==> src/rtl/collision_avoid_drive.sv <==
// Obstacle-avoidance motor controller: confirms repeated crash hits, then runs a timed
// brake / reverse / turn / resume sequence with dead-time-protected PWM on both motors.
module collision_avoid_drive #(
    parameter int PWM_PERIOD = 10000,
    parameter int DUTY_W     = 14,
    parameter int HIT_COUNT  = 3,
    parameter int WINDOW_CYC = 5_000_000,
    parameter int DEAD_CYC   = 1000,
    parameter int BRAKE_CYC  = 10_000_000,
    parameter int REV_CYC    = 50_000_000,
    parameter int TURN_CYC   = 30_000_000,
    parameter int REV_DUTY   = 6000,
    parameter int TURN_DUTY  = 5000
) (
    input  logic              clk,
    input  logic              rst,
    input  logic              enable,
    input  logic              crash_in,
    input  logic [DUTY_W-1:0] cmd_duty,
    output logic              pwm_l,
    output logic              pwm_r,
    output logic              dir_l,
    output logic              dir_r,
    output logic              obstacle,
    output logic [2:0]        state
);

    typedef enum logic [2:0] {
        S_IDLE  = 3'd0,
        S_FWD   = 3'd1,
        S_BRAKE = 3'd2,
        S_REV   = 3'd3,
        S_TURN  = 3'd4
    } state_t;

    localparam int TMR_MAX = (BRAKE_CYC > REV_CYC) ?
                             ((BRAKE_CYC > TURN_CYC) ? BRAKE_CYC : TURN_CYC) :
                             ((REV_CYC > TURN_CYC) ? REV_CYC : TURN_CYC);
    localparam int TMR_W  = $clog2(TMR_MAX + 1);
    localparam int WIN_W  = $clog2(WINDOW_CYC + 1);
    localparam int HIT_W  = $clog2(HIT_COUNT + 1);
    localparam int DEAD_W = $clog2(DEAD_CYC + 1);

    localparam logic [TMR_W-1:0]  BRAKE_LAST  = TMR_W'(BRAKE_CYC - 1);
    localparam logic [TMR_W-1:0]  REV_LAST    = TMR_W'(REV_CYC - 1);
    localparam logic [TMR_W-1:0]  TURN_LAST   = TMR_W'(TURN_CYC - 1);
    localparam logic [TMR_W-1:0]  TMR_TOP     = {TMR_W{1'b1}};
    localparam logic [WIN_W-1:0]  WIN_LAST    = WIN_W'(WINDOW_CYC);
    localparam logic [HIT_W-1:0]  HIT_MAX     = HIT_W'(HIT_COUNT);
    localparam logic [DEAD_W-1:0] DEAD_LAST   = DEAD_W'(DEAD_CYC - 1);
    localparam logic [DUTY_W-1:0] PERIOD_V    = DUTY_W'(PWM_PERIOD);
    localparam logic [DUTY_W-1:0] CNT_LAST    = DUTY_W'(PWM_PERIOD - 1);
    localparam logic [DUTY_W-1:0] REV_DUTY_V  = DUTY_W'(REV_DUTY);
    localparam logic [DUTY_W-1:0] TURN_DUTY_V = DUTY_W'(TURN_DUTY);

    state_t            state_q, state_d;
    logic              crash_q, crash_prev_q, edge_q;
    logic [HIT_W-1:0]  hits_q, hits_d;
    logic [WIN_W-1:0]  win_q, win_d;
    logic [TMR_W-1:0]  timer_q, timer_d;
    logic [DEAD_W-1:0] dead_q, dead_d;
    logic [DUTY_W-1:0] cnt_q, cnt_d;
    logic [DUTY_W-1:0] duty_s, duty_clamp_s;
    logic              state_chg_s;
    logic              pwm_q, pwm_d;
    logic              dir_l_q, dir_l_d, dir_r_q, dir_r_d;
    logic              obstacle_q, obstacle_d;

    // FSM state register
    always_ff @(posedge clk) begin
        if (rst) begin
            state_q <= S_IDLE;
        end else begin
            state_q <= state_d;
        end
    end

    // FSM next-state logic; enable low overrides every other condition
    always_comb begin
        state_d = state_q;
        if (!enable) begin
            state_d = S_IDLE;
        end else begin
            case (state_q)
                S_IDLE:  state_d = S_FWD;
                S_FWD:   state_d = (hits_q == HIT_MAX)     ? S_BRAKE : S_FWD;
                S_BRAKE: state_d = (timer_q == BRAKE_LAST) ? S_REV   : S_BRAKE;
                S_REV:   state_d = (timer_q == REV_LAST)   ? S_TURN  : S_REV;
                S_TURN:  state_d = (timer_q == TURN_LAST)  ? S_FWD   : S_TURN;
                default: state_d = S_IDLE;
            endcase
        end
    end

    // FSM output decode, taken from the next state so directions move on the transition clock
    always_comb begin
        duty_s  = '0;
        dir_l_d = dir_l_q;
        dir_r_d = dir_r_q;
        case (state_d)
            S_FWD: begin
                duty_s  = cmd_duty;
                dir_l_d = 1'b1;
                dir_r_d = 1'b1;
            end
            S_REV: begin
                duty_s  = REV_DUTY_V;
                dir_l_d = 1'b0;
                dir_r_d = 1'b0;
            end
            S_TURN: begin
                duty_s  = TURN_DUTY_V;
                dir_l_d = 1'b1;
                dir_r_d = 1'b0;
            end
            S_IDLE, S_BRAKE: begin
                duty_s = '0;
            end
            default: begin
                duty_s  = '0;
                dir_l_d = 1'b1;
                dir_r_d = 1'b1;
            end
        endcase
        if (state_d == S_BRAKE && state_q != S_BRAKE) begin
            obstacle_d = 1'b1;
        end else if (state_d == S_IDLE) begin
            obstacle_d = 1'b0;
        end else if (state_q == S_TURN && state_d != S_TURN) begin
            obstacle_d = 1'b0;
        end else begin
            obstacle_d = obstacle_q;
        end
    end

    // Hit window, state timer, dead time and PWM next-state logic
    always_comb begin
        state_chg_s = (state_d != state_q);

        if (edge_q) begin
            win_d = '0;
        end else if (win_q != WIN_LAST) begin
            win_d = win_q + 1'b1;
        end else begin
            win_d = win_q;
        end

        if (state_q != S_FWD) begin
            hits_d = '0;
        end else if (edge_q) begin
            hits_d = (hits_q != HIT_MAX) ? hits_q + 1'b1 : hits_q;
        end else if (win_q == WIN_LAST) begin
            hits_d = '0;
        end else begin
            hits_d = hits_q;
        end

        if (state_chg_s) begin
            timer_d = '0;
        end else if (timer_q != TMR_TOP) begin
            timer_d = timer_q + 1'b1;
        end else begin
            timer_d = timer_q;
        end

        // The transition clock itself is the first of the DEAD_CYC low clocks
        if (state_chg_s) begin
            dead_d = DEAD_LAST;
        end else if (dead_q != '0) begin
            dead_d = dead_q - 1'b1;
        end else begin
            dead_d = dead_q;
        end

        if (cnt_q == CNT_LAST) begin
            cnt_d = '0;
        end else begin
            cnt_d = cnt_q + 1'b1;
        end

        duty_clamp_s = (duty_s > PERIOD_V) ? PERIOD_V : duty_s;
        pwm_d        = !state_chg_s && (dead_q == '0) && (cnt_q < duty_clamp_s);
    end

    // Datapath registers: crash edge pipeline, counters and registered outputs
    always_ff @(posedge clk) begin
        if (rst) begin
            crash_q      <= 1'b0;
            crash_prev_q <= 1'b0;
            edge_q       <= 1'b0;
            hits_q       <= '0;
            win_q        <= '0;
            timer_q      <= '0;
            dead_q       <= '0;
            cnt_q        <= '0;
            pwm_q        <= 1'b0;
            dir_l_q      <= 1'b1;
            dir_r_q      <= 1'b1;
            obstacle_q   <= 1'b0;
        end else begin
            crash_q      <= crash_in;
            crash_prev_q <= crash_q;
            edge_q       <= crash_q & ~crash_prev_q;
            hits_q       <= hits_d;
            win_q        <= win_d;
            timer_q      <= timer_d;
            dead_q       <= dead_d;
            cnt_q        <= cnt_d;
            pwm_q        <= pwm_d;
            dir_l_q      <= dir_l_d;
            dir_r_q      <= dir_r_d;
            obstacle_q   <= obstacle_d;
        end
    end

    assign pwm_l    = pwm_q;
    assign pwm_r    = pwm_q;
    assign dir_l    = dir_l_q;
    assign dir_r    = dir_r_q;
    assign obstacle = obstacle_q;
    assign state    = state_q;

endmodule
==> config.mk <==
export PLATFORM = asap7
export DESIGN_NAME = collision_avoid_drive
export DESIGN_NICKNAME = d
export VERILOG_FILES = /design/src/rtl/collision_avoid_drive.sv
export SDC_FILE = /design/constraint.sdc
export NUM_CORES = 1
export LEC_CHECK = 0
export BUFFER_PORTS_ARGS = -buffer_cell BUFx4_ASAP7_75t_R
export CORE_UTILIZATION = 60
export CORNER = BC
export DETAILED_ROUTE_END_ITERATION = 8
export HOLD_SLACK_MARGIN = 10.0
export PLACE_DENSITY = 0.8
export SKIP_LAST_GASP = 1
export SLEW_MARGIN = 20
export SYNTH_ARGS = -nofsm -noshare
export SYNTH_HDL_FRONTEND = slang
export SYNTH_SLANG_ARGS = --single-unit
==> constraint.sdc <==
# times in ps, capacitances in fF
create_clock -name clk -period 530 [get_ports clk]
set_input_delay 0 -clock clk [delete_from_list [all_inputs] [get_ports clk]]
set_output_delay 0 -clock clk [all_outputs]
set_load 5 [all_outputs]
Word level (Yosys, flattened, before mapping)

Index checks and enable logic that the tools add are counted.
W data, S select, Z words.

Word-level logic and storage cells: 82
Output and inout bits: 8
Input bits: 18
Flip-flop bits (word level): 85

Equality and inequality tests: 22
Muxes and demuxes: 18
Add/sub/neg operators: 5
Bitwise operators: 2
Reductions and logical operators: 19
$lt $le $gt $ge: 2

Operators by type and width:

| kind                    | number |
|---|---|
| $pmux W14 S3            | 1 |
| $add A26 B1 Y26 const B | 1 |
| $eq A26 B24 Y1 const B  | 1 |
| $eq A26 B25 Y1 const B  | 1 |
| $eq A26 B26 Y1 const B  | 1 |
| $ne A26 B26 Y1 const B  | 1 |
| $add A23 B1 Y23 const B | 1 |
| $eq A23 B23 Y1 const B  | 1 |
| $ne A23 B23 Y1 const B  | 1 |
| $mux W10                | 2 |
| $pmux W3 S5             | 1 |
| $add A14 B1 Y14 const B | 1 |
| $eq A14 B14 Y1 const B  | 1 |
| $gt A14 B14 Y1 const B  | 1 |
| $lt A14 B14 Y1          | 1 |
| $mux W14                | 1 |
| $eq A3 B2 Y1 const B    | 4 |
| $reduce_or A2 Y1        | 6 |
| $logic_not A10 Y1       | 1 |
| $reduce_bool A10 Y1     | 1 |
| $sub A10 B1 Y10 const B | 1 |
| $mux W3                 | 3 |
| $mux W2                 | 4 |
| $eq A3 B1 Y1 const B    | 2 |
| 19 further kinds        | 29 |

Longest topological paths before layout

Word-level depth: 10
Gate-level depth with buffers: 14

Least setup slack after synthesis

OpenSTA, ideal clock, no wires.

Kind: reg2reg
Start: register win_q[0]
End: register win_q[22]
Clock period less this slack: 378.1 ps
Cell stages (with the launch flop): 12
Arrival: 363.0 ps
Library setup time: 15.0 ps
Path slack: 151.9 ps
Cell sequence: DFFHQNx1 -> OR5x1 -> OR5x1 -> OR4x1 -> OR3x1 -> OR3x1 -> OR2x2 -> OR3x1 -> OR2x6 -> OR3x1 -> XOR2x2 -> AND2x2

Cells in the longest elaborated chain, start to end: 1

RTL lines:

| element                                           | line     | source |
|---|---|---|
| start: declaration                                | 59       | `logic [WIN_W-1:0] win_q, win_d;` |
| start signal: assignment                          | 205      | `win_q <= win_d;` |
| $add A23 B1 Y23 or $ne A23 B23 Y1 (tied branches) | 143, 142 |  |

Parallel ways exist; a longest one is shown, timed or not.
A chain may end at the register's enable or synchronous reset.

Final worst setup path

Start: register timer_q[1]
End: register pwm_q, in the netlist pwm_l

Cells in the longest elaborated chain, start to end: 10

RTL lines:

| element                                      | line | source |
|---|---|---|
| start: declaration                           | 60   | `logic [TMR_W-1:0] timer_q, timer_d;` |
| start signal: assignment                     | 206  | `timer_q <= timer_d;` |
| $eq A26 B25 Y1, or another cell as far along | 89   | `S_TURN: state_d = (timer_q == TURN_LAST) ? S_FWD : S_TURN;` |
| $mux W3, or another cell as far along        | 89   |  |
| $pmux W3 S5 (*)                              | 84   | `case (state_q)` |
| $mux W3 (*)                                  | 81   | `if (!enable) begin` |
| $eq A3 B3 Y1, or another cell as far along   | 100  | `case (state_d)` |
| $pmux W14 S3                                 | 100  |  |
| $gt A14 B14 Y1                               | 181  | `duty_clamp_s = (duty_s > PERIOD_V) ? PERIOD_V : duty_s;` |
| $mux W14                                     | 181  |  |
| $lt A14 B14 Y1                               | 182  | `pwm_d = !state_chg_s && (dead_q == '0) && (cnt_q < duty_clamp_s);` |
| $logic_and A1 B1 Y1 (*)                      | 182  |  |
| end signal: assignment                       | 209  | `pwm_q <= pwm_d;` |
| end: declaration                             | 65   | `logic pwm_q, pwm_d;` |

Every way passes the cells marked *; elsewhere a longest branch is shown, timed or not.

==> results by group <==
STA
  • Worst Slack Setup Final: 138.1 ps
  • Final min period: 391.9 ps
  • Final slew viol count: 0
  • Layout Skew: 4.727 ps
  • Worst slew pin tran: around 110 ps
  • Fin. Hold Viols: 0
  • Rel. slew slack: 65.81%
  • Fin crit share: approximately three quarters
  • Setup Viol. Count Final: 0
  • Setup TNS Final: 0 ps
  • Hold Slack: 12.80 ps
  • Fmax: 2.551 GHz
  • RSZ-0062 raised after global routing: false

Power and ir drop
  • NetSw: 116.0 µW
  • Leak pwr: ~0.044 µW
  • Net Sw Frac: 26.89%
  • Share of power burned in registers: 58.7%
  • Internal: 315.3 µW
  • Comb pwr share: 13.1%
  • PwrDens: 6015 nW/µm²
  • Peak VDD IR: about 0.0024 V
  • Clock group share of total power: 28.2%

Final layout
  • Area delta synth->final: 8.493%
  • Share of layout cells above drive strength 1: 26.43%
  • Util after Layout: between 60% and 70%
  • Fin area: 71.70 µm²
  • NumNets Final: about 570
  • Ant. Diodes: 0

Detailed routing
  • M3 routed WL: a little under 600 µm
  • Highest metal used: M5
  • Wl on M2: 455 µm
  • Remaining antenna violation count: 0
  • Vias: 4687
  • Via density: 7.369
  • DRC viols: 0
  • Final wirelength: 1154 µm
  • WL/cell: 1.814 µm
  • Initial DRC count: 120
  • First drt pass iteration count: 4
  • M4 wire len: a little under 80 µm

Yosys
  • Synth Flop Type: DFFHQNx1
  • Seq/Total Area, Yosys: between 30% and 40%
  • Syn Area/Cell: ~0.13 µm²
  • Post-Synthesis Cells: 525
  • Adder-cell area share of the yosys netlist: 0.5956%
  • Asr flop ratio synth: 0%
  • Complex-gate fraction of the synthesized area: approximately 15%
  • Largest cells by area after synthesis: DFFHQNx1, AND3x1, NAND2x1
  • Yosys cell types: 30
  • Synthesis-stage register bit count: 85
  • Post-synthesis cell area: 66.09 µm²
  • Syn nets: 543
  • Top-count cell post-synth: DFFHQNx1
  • Simple-Gate Fraction of Synth Area: 38.10%
  • Top-area cell type share of the netlist area: 37.50%
  • Largest family of logic cells by synthesized area: simple AND/OR/NAND/NOR gates
  • Synth cell count leaders: DFFHQNx1, AND3x1, NAND2x1
  • XOR/XNOR share of the synthesized area: 4.368%
  • Cell taking the most area after synthesis: DFFHQNx1
  • Ys Warns: 1

Critical path
  • WP data required: 571 ps
  • Crit Path Max Fanout: 8
  • Crit end category: flop
  • Crit path DAT: 433 ps
  • Critical path class: flop to flop
  • CP Launch Type: flop

Place
  • HPWL Detailed: 876 µm
  • Gpl congestion: 0.5962
  • Setup WS pre-CTS: around 140 ps
  • Cell area after placement: between 60 and 70 µm²
  • Input/output buffers: 25

Floorplan
  • Die Area: 156.1 µm²
  • Row count: 38
  • Initial Util: 61.81%
  • CORE AREA: 106.9 µm²
  • Chip Height: roughly 12 µm
  • Overall die width: around 12 µm
  • IO Pins: 26

Global route
  • Total track usage: roughly a tenth
  • First-pass GRT wire length: 1921 µm
  • Vias in the first global route: 4458
  • GR Overflow Total: 0
  • Largest net degree at the start of global routing: 24

Clock tree
  • CTS clk-pin slew, worst paths: 30 ps
  • Worst-case clock buffer depth: 2
  • Skew-Pair Late Insertion Delay: 49 ps
  • CTS tree: built
  • CTS buffer count: 9
  • TritonCTS Sinks: 85
  • Setup bufs post-CTS: 0
  • CTS H-tree depth: 3
  • Root Buffer: BUFx2

Worst hold path
  • Hold crit path type: input port to flop

Run
  • Max cap viols: 0

Outcome
  • Outcome: finished clean
## layout make-up
type	instances	area [µm²]
multi-input cells	379	38.11
fillers	568	35.23
flip-flops and latches	85	24.79
repair buffers	38	3.499
well taps	76	2.216
inverters	43	1.881
clock buffers	12	0.9623
clock inverters	3	0.2479
## what timing repair did
item	in CTS	in global routing
hold buffers	13	0
resized for setup	0	0
endpoints found under the hold margin	14	0
## power by group through the flow
stage / Combinational, µW / Sequential (µW) / Clock, µW
5_1_grt: 59.1 / 254 / 129
3_3_place_gp: 53.6 / 263 / 0
2_1_floorplan: 45.3 / 262 / 0
4_1_cts: 56.6 / 253 / 122
6_report: 56.6 / 253 / 121
3_5_place_dp: 54.2 / 263 / 0
## worst paths after layout
kind / from / to / slack (ps) / cells past startpoint
setup / recovery: timer_q[1] / pwm_l / 138 / 11
setup reg to reg: timer_q[1] / pwm_l / 138 / 11
hold reg to reg: crash_prev_q / edge_q / 36 / 1
hold / removal: crash_in / crash_q / 13 / 6
## state kept, by name, summed over array words and instances, names as in the netlist
register / cells
cnt_q: 14
pwm_l: 1
edge_q: 1
dir_l: 1
crash_prev_q: 1
win_q: 23
state: 3
obstacle: 1
dir_r: 1
dead_q: 10
timer_q: 26
crash_q: 1
hits_q: 2
## critical path, cell delays in order (launching register included)
cell	delay [ps]
DFFHQNx1	52
OR4x1	45
OR4x1	33
OR5x1	52
NAND2x1	25
AND4x1	38
OA211x2	29
OR3x1	25
AO21x1	18
MAJx2	18
AND5x1	30
OA21x2	17
## layer usage
metal	vias to the layer above	track usage, %
M7	-	0
M6	0	0
M5	0	2.572
M4	36	2.225
M3	222	19.80
M2	2511	21.04
M1	1918	-
## kinds of logic after synthesis
kind of cell,count (synthesis)
compound gates,86
xor+xnor,18
fa+ha+maj,3
buf+inv,61
flops,85
simple gates,272
## placed cells by master (no fill, tap or decap), types with 17 or more instances in the layout
cell type / synthesis / routed
BUFx2: 18 / 23
BUFx4: 0 / 25
AO21x1: 20 / 20
INVx1: 43 / 43
AND3x1: 64 / 64
NAND2x1: 48 / 48
DFFHQNx1: 85 / 85
NOR2x1: 19 / 19
OR3x1: 41 / 41
OR4x1: 17 / 17
OR2x2: 22 / 22
AOI21x1: 17 / 17
AND2x2: 24 / 24
## through the flow
step | total power [µW] | cells
global placement | 316.2 | 608
detailed placement | 317.0 | 608
global route | 442.2 | 636
CTS | 432.2 | 636
floorplan | 307.2 | 525
finish | 431.3 | 636
Power figures use the tool's default switching activity.
